===== config.mk =====
export PLATFORM = ihp-sg13g2
export DESIGN_NAME = code_top_flat
export DESIGN_NICKNAME = d
export VERILOG_FILES = /design/src/rtl/code_pkg.sv /design/src/rtl/code_if.sv /design/src/rtl/code_dpcm_coder.sv /design/src/rtl/code_top.sv /design/src/flat_wrapper.sv
export SDC_FILE = /design/constraint.sdc
export NUM_CORES = 1
export LEC_CHECK = 0
export BUFFER_PORTS_ARGS = -buffer_cell sg13g2_buf_2
export CAP_MARGIN = 20
export CORE_UTILIZATION = 65
export DETAILED_ROUTE_END_ITERATION = 12
export PLACE_DENSITY = 0.87
export REMOVE_ABC_BUFFERS = 1
export SLEW_MARGIN = 0
export SYNTH_ARGS = -nofsm -noshare
export SYNTH_HDL_FRONTEND = slang
export SYNTH_HIERARCHICAL = 1
export SYNTH_SLANG_ARGS = --single-unit

===== constraint.sdc =====
create_clock -name clk -period 3.2 [get_ports clk]
set_clock_uncertainty 0.15 [all_clocks]
set_input_delay 0.64 -clock clk [delete_from_list [all_inputs] [get_ports clk]]
set_output_delay 0.64 -clock clk [all_outputs]
set_load 0.1 [all_outputs]

===== src/rtl/code_pkg.sv =====
// Shared types and constants for the camera DPCM front end.
//   tempCode_t : one temporary JPEG-DC-style code (valid, size category, magnitude bits)
//   PRED_INIT  : predictor value used for the first pixel of every line
package code_pkg;

  typedef struct packed {
    logic        valid;
    logic [3:0]  size;
    logic [10:0] bits;
  } tempCode_t;

  localparam logic [7:0] PRED_INIT = 8'd128;

endpackage


===== src/rtl/code_if.sv =====
// DVP camera bus: pixel clock, frame sync, line valid and data byte.
//   master : the camera side, drives every signal
//   slave  : the capture side, samples every signal
interface code_if;
  logic       pclk;
  logic       vsync;
  logic       href;
  logic [7:0] data;

  modport master (output pclk, vsync, href, data);
  modport slave  (input  pclk, vsync, href, data);
endinterface


===== src/rtl/code_dpcm_coder.sv =====
// Per-channel DPCM coder: predicts from the previous pixel of the same row
// (PRED_INIT at the start of a line) and emits size category + magnitude bits.
//   clk, rst_n : clock, asynchronous active-low reset
//   en         : one-cycle strobe, val holds a new channel sample
//   first      : sample is column 0 of its line
//   val        : 8-bit channel sample
//   code       : registered code, valid pulses two cycles after en
module dpcm_coder
  import code_pkg::*;
(
  input  logic       clk,
  input  logic       rst_n,
  input  logic       en,
  input  logic       first,
  input  logic [7:0] val,
  output tempCode_t  code
);

  logic [7:0]        r_pred;
  logic signed [8:0] r_diff_p1;
  logic              r_vld_p1;
  logic [7:0]        w_ref;

  // Bit length of |d|; d never reaches -256 so the magnitude fits in 9 bits.
  function automatic logic [3:0] f_size(input logic signed [8:0] d);
    logic [8:0] mag;
    logic [3:0] s;
    mag = d[8] ? 9'(-d) : 9'(d);
    s   = 4'd0;
    for (int i = 0; i < 9; i++)
      if (mag[i]) s = 4'(i + 1);
    return s;
  endfunction

  // Negative values are coded as the low bits of d-1 (ones' complement of |d|).
  function automatic logic [10:0] f_bits(input logic signed [8:0] d, input logic [3:0] s);
    logic signed [10:0] t;
    logic [10:0]        mask;
    t    = d[8] ? 11'(d) - 11'sd1 : 11'(d);
    mask = (11'd1 << s) - 11'd1;
    return 11'(t) & mask;
  endfunction

  assign w_ref = first ? PRED_INIT : r_pred;

  // Stage p1: difference against predictor, predictor update
  always_ff @(posedge clk or negedge rst_n) begin
    if (!rst_n) begin
      r_pred    <= '0;
      r_diff_p1 <= '0;
      r_vld_p1  <= 1'b0;
    end else begin
      r_vld_p1 <= en;
      if (en) begin
        r_diff_p1 <= $signed({1'b0, val}) - $signed({1'b0, w_ref});
        r_pred    <= val;
      end
    end
  end

  // Stage p2: size category and magnitude bits; fields hold between pulses
  always_ff @(posedge clk or negedge rst_n) begin
    if (!rst_n) begin
      code <= '0;
    end else if (r_vld_p1) begin
      code.valid <= 1'b1;
      code.size  <= f_size(r_diff_p1);
      code.bits  <= f_bits(r_diff_p1, f_size(r_diff_p1));
    end else begin
      code.valid <= 1'b0;
    end
  end

endmodule


===== src/rtl/code_top.sv =====
// Camera front end: synchronises the DVP bus into clk, pairs RGB565 bytes into
// pixels, tracks row/column, expands to 8-bit R/G/B and DPCM-codes each channel.
//   clk, rst_n : sole clock, asynchronous active-low reset
//   cam        : DVP bus (pclk, vsync, href, data), sampled as plain data
//   out        : codes, index 0 = R, 1 = G, 2 = B; valid pulses together
module code_top
  import code_pkg::*;
#(
  parameter int WIDTH  = 24,
  parameter int HEIGHT = 16
) (
  input  logic            clk,
  input  logic            rst_n,
  code_if.slave           cam,
  output tempCode_t [2:0] out
);

  localparam int COL_W = $clog2(WIDTH + 1);
  localparam int ROW_W = $clog2(HEIGHT + 1);
  localparam logic [COL_W-1:0] COL_END = COL_W'(WIDTH);
  localparam logic [ROW_W-1:0] ROW_END = ROW_W'(HEIGHT);

  logic [1:0]       r_pclk_s, r_vsync_s, r_href_s;
  logic [7:0]       r_data_s0, r_data_s1;
  logic             r_pclk_d, r_href_d;
  logic             r_phase;
  logic [7:0]       r_hi;
  logic [COL_W-1:0] r_col;
  logic [ROW_W-1:0] r_row;
  logic [15:0]      r_pix_p0;
  logic             r_vld_p0, r_first_p0;
  logic             w_href, w_vsync, w_pclk_rise, w_href_fall, w_take;
  logic [7:0]       w_ch [3];

  always_ff @(posedge clk or negedge rst_n) begin
    if (!rst_n) begin
      r_pclk_s  <= '0;
      r_vsync_s <= '0;
      r_href_s  <= '0;
      r_data_s0 <= '0;
      r_data_s1 <= '0;
      r_pclk_d  <= 1'b0;
      r_href_d  <= 1'b0;
    end else begin
      r_pclk_s  <= {r_pclk_s[0], cam.pclk};
      r_vsync_s <= {r_vsync_s[0], cam.vsync};
      r_href_s  <= {r_href_s[0], cam.href};
      r_data_s0 <= cam.data;
      r_data_s1 <= r_data_s0;
      r_pclk_d  <= r_pclk_s[1];
      r_href_d  <= r_href_s[1];
    end
  end

  assign w_href      = r_href_s[1];
  assign w_vsync     = r_vsync_s[1];
  assign w_pclk_rise = r_pclk_s[1] & ~r_pclk_d;
  assign w_href_fall = r_href_d & ~w_href;
  assign w_take      = w_pclk_rise & w_href & ~w_vsync;

  // Stage p0: byte pairing and row/column tracking; vsync overrides everything
  always_ff @(posedge clk or negedge rst_n) begin
    if (!rst_n) begin
      r_phase    <= 1'b0;
      r_hi       <= '0;
      r_col      <= '0;
      r_row      <= '0;
      r_pix_p0   <= '0;
      r_vld_p0   <= 1'b0;
      r_first_p0 <= 1'b0;
    end else if (w_vsync) begin
      r_phase  <= 1'b0;
      r_col    <= '0;
      r_row    <= '0;
      r_vld_p0 <= 1'b0;
    end else begin
      r_vld_p0 <= 1'b0;
      // Dropping the phase while href is low discards a dangling odd byte.
      if (!w_href) r_phase <= 1'b0;
      if (w_href_fall) begin
        r_col <= '0;
        if (r_row != ROW_END) r_row <= r_row + 1'b1;
      end
      if (w_take) begin
        if (!r_phase) begin
          r_hi    <= r_data_s1;
          r_phase <= 1'b1;
        end else begin
          r_phase    <= 1'b0;
          r_pix_p0   <= {r_hi, r_data_s1};
          r_vld_p0   <= (r_col != COL_END) && (r_row != ROW_END);
          r_first_p0 <= (r_col == '0);
          if (r_col != COL_END) r_col <= r_col + 1'b1;
        end
      end
    end
  end

  // Replicate the top bits so full-scale 5/6-bit values map to 255.
  assign w_ch[0] = {r_pix_p0[15:11], r_pix_p0[15:13]};
  assign w_ch[1] = {r_pix_p0[10:5],  r_pix_p0[10:9]};
  assign w_ch[2] = {r_pix_p0[4:0],   r_pix_p0[4:2]};

  for (genvar g = 0; g < 3; g++) begin : g_ch
    dpcm_coder u_coder (
      .clk   (clk),
      .rst_n (rst_n),
      .en    (r_vld_p0),
      .first (r_first_p0),
      .val   (w_ch[g]),
      .code  (out[g])
    );
  end

endmodule


===== src/flat_wrapper.sv =====
// flat-port wrapper written by rule: the top's interface ports become plain ports
module code_top_flat import code_pkg::*;
#(
  parameter int WIDTH  = 24,
  parameter int HEIGHT = 16
)
  (clk, rst_n, out, cam_pclk, cam_vsync, cam_href, cam_data);
  code_if cam_i ();
  input  logic clk;
  input  logic rst_n;
  output tempCode_t [2:0] out;
  input wire logic [$bits(cam_i.pclk)-1:0] cam_pclk;
  input wire logic [$bits(cam_i.vsync)-1:0] cam_vsync;
  input wire logic [$bits(cam_i.href)-1:0] cam_href;
  input wire logic [$bits(cam_i.data)-1:0] cam_data;
  assign cam_i.pclk = cam_pclk;
  assign cam_i.vsync = cam_vsync;
  assign cam_i.href = cam_href;
  assign cam_i.data = cam_data;
  code_top #(.WIDTH(WIDTH), .HEIGHT(HEIGHT)) u_core (.clk(clk), .rst_n(rst_n), .cam(cam_i), .out(out));
endmodule

==> results of run 1 <==
## metal layers
metal | GRT usage (%) | share of wire (%) | up-vias
Metal5 | 0 | 0.10 | -
Metal4 | 0.0717 | 4.3 | 3
Metal2 | 24.9 | 53 | 3294
Metal3 | 13.9 | 42 | 238
Metal1 | - | - | 3672
## cells by family (layout without fill, tap and decap cells)
group / Yosys count / in the layout / share of synthesized area [%]
buffers and inverters: 112 / 255 / 8.33
AOI/OAI and AO/OA: 184 / 184 / 11.9
and+or+nand+nor: 342 / 342 / 20.2
DFF: 154 / 154 / 46.4
muxes: 69 / 69 / 7.78
other: 3 / 9 / 0.134
xor gates and xnor gates: 59 / 59 / 5.27
## cells in the final DEF (no fill, tap or decap), drive strengths merged
cell type and count:
a21o 15, xor2 14, mux2 69, and4 13, nor3 17, xnor2 45, and3 13, nand2b 40
dfrbpq 154, nand2 53, or4 6, nand3 36, a22oi 15, nand3b 15, or3 13, nor2 61
or2 4, tielo 9, nor4 10, inv 54, o21ai 62, nand4 23, and2 17, buf 201
a21oi 59, a221oi 33, nor2b 21
## synth_stat cells, drive strengths merged, types with 10 or more instances
master	number
inv	48
nand4	23
and2	17
o21ai	62
or3	13
nand3b	15
nand2b	40
nand2	53
a21o	15
and4	13
xor2	14
a22oi	15
and3	13
nor3	17
xnor2	45
nand3	36
a221oi	33
buf	64
dfrbpq	154
a21oi	59
nor2b	21
mux2	69
nor4	10
nor2	61
## worst max-delay path: stages (launching register included)
cell      delay [ns]
dfrbpq_1        0.25
buf_1           0.19
buf_1           0.19
nand2b_1        0.17
a21oi_1         0.09
a221oi_1        0.32
a221oi_1        0.13
a21o_1          0.14
a22oi_1         0.07
## final cells by class
class	count	area (sq um)	share of cell area, %
clock buffers	49	1500	8.38
clock inverters	6	32.7	0.182
inverters	48	261	1.46
multi-input cells	654	7340	40.9
flip-flops and latches	154	7540	42.1
tie cells	9	65.3	0.364
repair buffers	152	1200	6.67
## registers in the layout (all words and copies together) (netlist names), 8 cells and up
name	count
u_core/r_data_s1	8
u_core/g_ch.u_coder/code	39
u_core/g_ch.u_coder/r_pred	24
u_core/r_data_s0	8
u_core/r_pix_p0	16
u_core/r_hi	8
u_core/g_ch.u_coder/r_diff_p1	27
## worst max path at each step
stage                      startpoint  slack, ns                             endpoint
finish              u_core/r_first_p0       1.37  u_core/g_ch[1].u_coder/r_diff_p1[7]
floorplan             u_core/r_vld_p0       1.26  u_core/g_ch[0].u_coder/r_diff_p1[3]
CTS                 u_core/r_first_p0       1.39  u_core/g_ch[1].u_coder/r_diff_p1[7]
global placement                rst_n       1.39      u_core/g_ch[0].u_coder/code[13]
detailed placement              rst_n       1.38      u_core/g_ch[0].u_coder/code[13]
global route        u_core/r_first_p0       1.20  u_core/g_ch[1].u_coder/r_diff_p1[7]
## report_power, final
| group | internal [mW] | switching (mW) |
|---|---|---|
| logic | 0.297 | 0.496 |
| clock network | 1.49 | 0.649 |
| registers | 2.77 | 0.0718 |
## through the flow
stage,hold WS [ns],total power [mW]
final,0.0386,5.77
after global routing,0.0427,5.96
after CTS,0.0385,5.78
after detailed placement,0.0342,3.63
after global placement,0.0339,3.61
after floorplan,0.0336,3.43
==> out/results.txt, run 1 <==
Status -> finished with violations
Failing checks -> fanout limit
Tap cells -> 0
Slew margin rel. -> 86.7%
Setup-failing EPs final -> 0
Leak -> 536 nW
Fin crit share -> 57.2%
Via count -> 7,207
Tot GR Track Use -> 9.44%
Routed wl Metal4 -> 1100 um
# Post-CTS Setup Buffers -> 0
Initial core utilization -> 66.6%
Placement Rows -> 41
Startpoint types -> register
Reg-to-reg slack, setup -> 1.37 ns
WP data arrival -> 1.92 ns
Pre-CTS WS -> 1.38 ns
Worst-Margin Slew -> 0.333 ns
Vias in the first global route -> 6,912
Area grow syn2layout -> 10.4%
#FFs+latches synth -> 154
Die ar. -> 0.0373 sq mm
Mapped cell area -> 0.0163 sq mm
ANT cells -> 0
Clock transition at path regs -> 0.03 ns
Final non-filler cell total -> 1,072
Reg2reg end -> u_core/g_ch[1].u_coder/r_diff_p1[7]
Avg Inst Size Synth -> 17.6 sq um
Max-fanout violation count -> 1
Metal2 WL -> 13,800 um
Slew Viols, Final -> 0
F_max -> 547 MHz
DRC -> 0
Initial antenna violation count -> 0
GPL Wtd Cong -> 0.502
Vias per cell -> 6.72
Final nets -> 1,081
Hpwl dp -> 18,300 um
Worst-path fanout max -> 8
Hold_buf cts -> 0
Syn Inst Count -> 923
Die height -> 193 um
PortBufs -> 51
RSZ-0062 raised after global routing -> no
WL Metal3 -> 10,900 um
Final Instance Area -> 0.0179 sq mm
Die W -> 193 um
Yosys top cell area share -> 46.4%
DRT iter0 DRCs -> 456
Top post-synthesis cells by area -> dfrbpq_1, mux2_1, xnor2_1
Hold_sp -> u_core/r_vsync_s[0]
CP Class -> reg2reg
IO Count -> 61
Sequential-to-total area share from yosys stat -> 46.4%
Inst Count DP -> 1,017
Worst vdd rail ir drop -> 0.00320 V
CP required -> 3.29 ns
Root buffer cell -> buf_8
Synth unique cells -> 37
Max_cap viols -> 0
Fin. Hold Viols -> 0
Final wirelength -> 25,800 um
TNS Setup -> 0 ns
Yosys top cell by area -> dfrbpq_1
Detail Route Antenna Nets -> 0
Top_reg_cell synth -> dfrbpq_1
Pwr Density -> 322 mW/mm^2
Pin count of the biggest net entering global routing -> 17
Worst-Skew Late Latency -> 0.37 ns
Fin util -> 73.5%
Reg2reg start -> u_core/r_first_p0
# fillers -> 1,010
Share of post-route cells with drive strength above 1 -> 11.4%
Iteration count of the initial detailed-routing pass -> 4
Core ar. -> 0.0244 sq mm
Per-cell routed wire length -> 24.0 um
Yosys warns -> 7
CTS Buf Count -> 49
Hold Path End -> u_core/r_vsync_s[1]
First-pass GRT wire length -> 42,200 um
Hold path depth -> 0
H-tree depth -> 5
Maximum clock insertion buffer count -> 3
Resized cells post-CTS -> 0
GRT Residual Overflow -> 0
TritonCTS clock tree -> built
Final worst slack -> 1.37 ns
Hold crit path type -> reg2reg
Worst R2R Path Depth -> 8
Tmin final -> 1.83 ns
Crit. End Element -> register
Placed instance area -> 0.0164 sq mm
# clock sinks -> 154
Power figures use the tool's default switching activity.
==> inputs of run 2 (changes only) <==
- CORE_UTILIZATION: 65 -> 55
- PLACE_DENSITY: 0.87 -> 0.78
- clock period: 3.2 -> 1.6 ns (I/O delays scaled with it)
==> run 2 against run 1 <==
The flow still finishes with violations (fanout limit). Cell area grew 2.3%. Combinational power increased by 100%. Count of clock-buffer cells in the layout stayed put. Critical path depth fell by 1. Non-clock buffer count increased by 34.
==> out/results.txt, run 2 (synthesis gave the netlist of run 1 again) <==
Worst vdd rail ir drop -> 0.0102 V (was 0.00320 V)
Detail Route Antenna Nets -> 0 (unchanged)
Reg-to-reg slack, setup -> 0.05 ns (was 1.37 ns)
First-pass GRT wire length -> 42,300 um (was 42,200 um)
Final worst slack -> 0.0542 ns (was 1.37 ns)
Final nets -> 1,115 (was 1,081)
GPL Wtd Cong -> 0.475 (was 0.502)
PortBufs -> 51 (unchanged)
F_max -> 647 MHz (was 547 MHz)
Initial antenna violation count -> 0 (unchanged)
Worst-Margin Slew -> 0.326 ns (was 0.333 ns)
CTS Buf Count -> 49 (unchanged)
CP required -> 1.69 ns (was 3.29 ns)
Hpwl dp -> 18,400 um (was 18,300 um)
Metal2 WL -> 13,900 um (was 13,800 um)
Setup-failing EPs final -> 0 (unchanged)
Hold crit path type -> reg2reg (unchanged)
Pre-CTS WS -> 0.0590 ns (was 1.38 ns)
# clock sinks -> 154 (unchanged)
H-tree depth -> 5 (unchanged)
Max reg flops -> 39 (unchanged)
Worst-path fanout max -> 8 (unchanged)
Per-cell routed wire length -> 22.8 um (was 24.0 um)
Maximum clock insertion buffer count -> 3 (unchanged)
Tap cells -> 0 (unchanged)
WP data arrival -> 1.63 ns (was 1.92 ns)
# fillers -> 1,423 (was 1,010)
Switching share of power -> 20.8% (was 21.1%)
Iteration count of the initial detailed-routing pass -> 5 (was 4)
Pwr Density -> 629 mW/mm^2 (was 322 mW/mm^2)
Regs by FF count -> u_core/g_ch.u_coder/code (39), u_core/g_ch.u_coder/r_diff_p1 (27), u_core/g_ch.u_coder/r_pred (24) (unchanged)
Area grow syn2layout -> 12.9% (was 10.4%)
DRC -> 0 (unchanged)
GRT Residual Overflow -> 0 (unchanged)
Fin. Hold Viols -> 0 (unchanged)
Most common cell after layout, fill and taps aside -> dfrbpq_1 (unchanged)
Routed wl Metal4 -> 591 um (was 1100 um)
Combinational power share -> 13.9% (was 13.7%)
Startpoint types -> register (unchanged)
Hold_sp -> u_core/r_data_s0[1] (was u_core/r_vsync_s[0])
Crit. End Element -> register (unchanged)
Tot GR Track Use -> 8.09% (was 9.44%)
WL Metal3 -> 10,700 um (was 10,900 um)
Part of the power in registers -> 49.3% (was 49.2%)
Placement Rows -> 45 (was 41)
Biggest register -> u_core/g_ch.u_coder/code (unchanged)
Status -> finished with violations (unchanged)
DRT iter0 DRCs -> 365 (was 456)
Initial core utilization -> 55.8% (was 66.6%)
Most frequent cells in the layout -> dfrbpq_1, buf_1, buf_2 (was dfrbpq_1, buf_1, o21ai_1, mux2_1, nor2_1)
Final wirelength -> 25,200 um (was 25,800 um)
Clock power share -> 36.8% (was 37.0%)
Slew margin rel. -> 87.0% (was 86.7%)
Net Sw Power -> 2.41 mW (was 1.22 mW)
Max-fanout violation count -> 1 (unchanged)
CP Class -> reg2reg (unchanged)
Die ar. -> 0.0428 sq mm (was 0.0373 sq mm)
Max_cap viols -> 0 (unchanged)
Internal Power -> 9.14 mW (was 4.55 mW)
Failing checks -> fanout limit (unchanged)
Power consumption -> 11.5 mW (was 5.77 mW)
Vias per cell -> 6.38 (was 6.72)
Die W -> 207 um (was 193 um)
Pin count of the biggest net entering global routing -> 17 (unchanged)
Vias in the first global route -> 7,058 (was 6,912)
Slew Viols, Final -> 0 (unchanged)
Hold path depth -> 0 (unchanged)
Fin crit share -> 96.6% (was 57.2%)
Reg2reg start -> u_core/r_first_p0 (unchanged)
TritonCTS clock tree -> built (unchanged)
IO Count -> 61 (unchanged)
Share of post-route cells with drive strength above 1 -> 12.8% (was 11.4%)
ANT cells -> 0 (unchanged)
Via count -> 7,052 (was 7,207)
Die height -> 207 um (was 193 um)
Leak -> 800 nW (was 536 nW)
Hold Path End -> u_core/r_data_s1[1] (was u_core/r_vsync_s[1])
Clock transition at path regs -> 0.02 ns (was 0.03 ns)
Root buffer cell -> buf_8 (unchanged)
RSZ-0062 raised after global routing -> no (unchanged)
Reg2reg end -> u_core/g_ch[2].u_coder/r_diff_p1[7] (was u_core/g_ch[1].u_coder/r_diff_p1[7])
Worst-Skew Late Latency -> 0.37 ns (about the same)
Tmin final -> 1.55 ns (was 1.83 ns)
Core ar. -> 0.0291 sq mm (was 0.0244 sq mm)
Worst R2R Path Depth -> 7 (was 8)
## run 2: worst max-delay path, cell delays in order, from the launching register on
cell	delay [ns]
dfrbpq_1	0.26
buf_1	0.17
nor2b_1	0.06
xnor2_1	0.13
a221oi_1	0.23
a221oi_1	0.20
a21o_1	0.15
a22oi_1	0.07
## run 2: final cells by class
| cell class | count | area (sq um) | share of cell area (%) |
|---|---|---|---|
| Clock buffer | 49 | 1500 | 8.20 |
| Timing Repair Buffer | 186 | 1600 | 8.70 |
| Tie cell | 9 | 65.3 | 0.356 |
| Multi-Input combinational cell | 654 | 7350 | 40.0 |
| Sequential cell | 154 | 7540 | 41.1 |
| Clock inverter | 6 | 32.7 | 0.178 |
| Inverter | 48 | 261 | 1.42 |
## run 2: worst max path at each step
stage,from,to,slack [ns],cells after the start
floorplan,u_core/r_vld_p0,u_core/g_ch[0].u_coder/r_diff_p1[3],-0.34,4
global placement,u_core/r_first_p0,u_core/g_ch[0].u_coder/r_diff_p1[6],0.07,6
detailed placement,u_core/r_first_p0,u_core/g_ch[0].u_coder/r_diff_p1[6],0.06,6
CTS,u_core/r_first_p0,u_core/g_ch[0].u_coder/r_diff_p1[6],0.05,6
global route,u_core/r_first_p0,u_core/g_ch[0].u_coder/r_diff_p1[7],0.004,8
finish,u_core/r_first_p0,u_core/g_ch[2].u_coder/r_diff_p1[7],0.05,7
## run 2: repair_timing
item,CTS,global route
endpoints found under the hold margin,11,0
setup buffers,0,7
setup endpoints to repair,0,10
hold buffers,11,0
resized for setup,0,5
## run 2: routing by layer
metal	share of wire, %	global-route usage (%)
Metal2	55	20.7
Metal3	43	12.4
Metal4	2.3	0.0312
Metal5	0.020	0
## run 2: stage by stage
stage / utilization (%) / instances / setup TNS, ns / hold WS, ns / cell area, sq um
after floorplan: - / 865 / -2.96 / 0.0336 / 15200
after global placement: 56.8 / 1033 / 0 / 0.0337 / 16600
after detailed placement: 56.8 / 1033 / 0 / 0.0342 / 16600
after CTS: 62.7 / 1099 / 0 / 0.0394 / 18300
after global routing: 63.0 / 1106 / 0 / 0.0413 / 18400
final: 63.0 / 1106 / 0 / 0.0390 / 18400
## run 2: power by group through the flow
stage,combinational (mW),clock (mW),sequential [mW]
5_1_grt,1.75,4.49,5.72
6_report,1.60,4.25,5.70
3_5_place_dp,1.55,0,5.73
4_1_cts,1.57,4.30,5.69
3_3_place_gp,1.52,0,5.73
2_1_floorplan,0.883,0,5.97
==> inputs of run 3 (changes only) <==
- BUFFER_PORTS_ARGS: -buffer_cell sg13g2_buf_2 -> not set
- CORE_UTILIZATION: 55 -> 63
- DONT_BUFFER_PORTS: not set -> 1
- PLACE_DENSITY: 0.78 -> 0.82
- clock period: 1.6 -> 1.7 ns (I/O delays scaled with it)
==> run 3 against run 2 <==
The run ends with hold timing, fanout limit unresolved. Critical path depth did not move. Routed wire length fell by 3.9%. Die area fell by 11%. Clock power fell by 5.6%. Setup slack improved by 0.094 ns. Register-to-register slack improved by 0.09 ns. Global-route usage rose by 0.43 points. Critical endpoint unchanged. Largest cell class unchanged. Largest power group unchanged.
==> out/results.txt, run 3 (synthesis gave the netlist of run 1 again) <==
Die height -> 196 um (was 207 um)
Final wirelength -> 24,200 um (was 25,200 um)
Fin util -> 68.7% (was 63.0%)
RSZ-0062 raised after global routing -> no (unchanged)
Root buffer cell -> buf_8 (unchanged)
Fin. Hold Viols -> 132 (was 0)
# clock sinks -> 154 (unchanged)
Max-fanout violation count -> 1 (unchanged)
Slew Viols, Final -> 0 (unchanged)
ANT cells -> 0 (unchanged)
Core ar. -> 0.0255 sq mm (was 0.0291 sq mm)
Status -> finished with violations (unchanged)
Placed instance area -> 0.0158 sq mm (was 0.0166 sq mm)
Clock power share -> 37.3% (was 36.8%)
Placement Rows -> 42 (was 45)
Switching share of power -> 20.5% (was 20.8%)
GRT Residual Overflow -> 0 (unchanged)
Setup-failing EPs final -> 0 (unchanged)
Die ar. -> 0.0383 sq mm (was 0.0428 sq mm)
Pin count of the biggest net entering global routing -> 155 (was 17)
First-pass GRT wire length -> 40,300 um (was 42,300 um)
CP required -> 1.79 ns (was 1.69 ns)
Worst Hold Slack -> -0.0603 ns (was 0.0390 ns)
WP data arrival -> 1.64 ns (was 1.63 ns)
CP Class -> reg2reg (unchanged)
TritonCTS clock tree -> built (unchanged)
TNS Setup -> 0 ns (unchanged)
Tap cells -> 0 (unchanged)
Tmin final -> 1.55 ns (about the same)
Hpwl dp -> 16,500 um (was 18,400 um)
Combinational power share -> 10.9% (was 13.9%)
Failing checks -> hold timing, fanout limit (was fanout limit)
Detail Route Antenna Nets -> 0 (unchanged)
Internal Power -> 8.54 mW (was 9.14 mW)
IO Count -> 61 (unchanged)
Max reg flops -> 39 (unchanged)
Power consumption -> 10.7 mW (was 11.5 mW)
Share of post-route cells with drive strength above 1 -> 7.53% (was 12.8%)
H-tree depth -> 5 (unchanged)
Worst vdd rail ir drop -> 0.00610 V (was 0.0102 V)
Most common cell after layout, fill and taps aside -> dfrbpq_1 (unchanged)
Final non-filler cell total -> 1,009 (was 1,106)
DRT iter0 DRCs -> 469 (was 365)
Regs by FF count -> u_core/g_ch.u_coder/code (39), u_core/g_ch.u_coder/r_diff_p1 (27), u_core/g_ch.u_coder/r_pred (24) (unchanged)
Inst Count DP -> 942 (was 1,033)
Startpoint types -> register (unchanged)
Fin crit share -> 91.3% (was 96.6%)
Worst-Skew Late Latency -> 0.37 ns (about the same)
Hold crit path type -> in2async (was reg2reg)
Via count -> 6,798 (was 7,052)
PortBufs -> 0 (was 51)
Final nets -> 1,018 (was 1,115)
GR Layer Usage Metal2 -> 22.3% (was 20.7%)
Initial antenna violation count -> 0 (unchanged)
Area grow syn2layout -> 7.65% (was 12.9%)
Net Sw Power -> 2.20 mW (was 2.41 mW)
Iteration count of the initial detailed-routing pass -> 5 (unchanged)
Maximum clock insertion buffer count -> 3 (unchanged)
Global routing's busiest layer -> Metal2 (unchanged)
Final worst slack -> 0.148 ns (was 0.0542 ns)
Per-cell routed wire length -> 24.0 um (was 22.8 um)
Slew margin rel. -> 81.7% (was 87.0%)
Crit. End Element -> register (unchanged)
Tot GR Track Use -> 8.51% (was 8.09%)
Pwr Density -> 614 mW/mm^2 (was 629 mW/mm^2)
Vias per cell -> 6.74 (was 6.38)
Die W -> 196 um (was 207 um)
F_max -> 644 MHz (was 647 MHz)
Final Instance Area -> 0.0175 sq mm (was 0.0184 sq mm)
Clock transition at path regs -> 0.03 ns (was 0.02 ns)
Biggest register -> u_core/g_ch.u_coder/code (unchanged)
GR Util Metal4 -> 0.0811% (was 0.0312%)
Worst-Margin Slew -> 0.458 ns (was 0.326 ns)
GPL Wtd Cong -> 0.498 (was 0.475)
DRC -> 0 (unchanged)
Pre-CTS WS -> 0.173 ns (was 0.0590 ns)
Worst-path fanout max -> 8 (unchanged)
GRT Metal3 Usage -> 12.8% (was 12.4%)
Vias in the first global route -> 6,716 (was 7,058)
Leak -> 627 nW (was 800 nW)
Part of the power in registers -> 51.8% (was 49.3%)
Max_cap viols -> 0 (unchanged)
Most frequent cells in the layout -> dfrbpq_1, buf_1, o21ai_1, mux2_1, nor2_1 (was dfrbpq_1, buf_1, buf_2)
Initial core utilization -> 63.9% (was 55.8%)
CTS Buf Count -> 49 (unchanged)
run 3: cell types whose count changed in the layout (fill, tap and decap cells not counted), sizes merged:
cell / previous run / this run
buf: 224 / 127
run 3: final timing paths:
check | slack, ns | end | start | cells past startpoint
setup reg to reg | 0.15 | u_core/g_ch[2].u_coder/r_diff_p1[7] | u_core/r_first_p0 | 7
setup / recovery | 0.15 | u_core/g_ch[2].u_coder/r_diff_p1[7] | u_core/r_first_p0 | 7
min in group clk | 0.04 | u_core/r_data_s1[7] | u_core/r_data_s0[7] | 0
max in group asynchronous | 1.37 | u_core/g_ch[2].u_coder/r_pred[5] | rst_n | 0
hold / removal | -0.06 | u_core/g_ch[2].u_coder/r_pred[6] | rst_n | 0
hold reg to reg | 0.04 | u_core/r_data_s1[7] | u_core/r_data_s0[7] | 0
run 3: routing by layer:
layer	wire, um	part of all wire, %
Metal3	10400	43
Metal5	47	0.19
Metal2	12900	53
Metal4	813	3.4
run 3: area by class of cell:
cell class	count	area (sq um)
Clock buffer	49	1500
Clock inverter	6	32.7
Sequential cell	154	7540
Inverter	48	261
Timing Repair Buffer	89	755
Fill cell	1103	7950
Multi-Input combinational cell	654	7340
Tie cell	9	65.3
run 3: repair_timing:
item | CTS | global route
endpoints found under the setup margin | 0 | 1
setup buffers | 0 | 1
hold buffers | 11 | 0
endpoints found under the hold margin | 11 | 0
gates resized for setup | 0 | 0
run 3: power groups by stage:
stage	Combinational, mW	Sequential, mW	Clock, mW
global placement	1.11	5.59	0
global route	1.29	5.59	4.22
detailed placement	1.13	5.60	0
CTS	1.16	5.56	4.05
finish	1.17	5.56	4.01
floorplan	0.831	5.62	0
run 3: critical path: stages (launching register included):
cell      delay, ns
dfrbpq_1       0.25
buf_1          0.20
nor2b_1        0.07
xnor2_1        0.13
a221oi_1       0.23
a221oi_1       0.18
a21o_1         0.14
a22oi_1        0.07
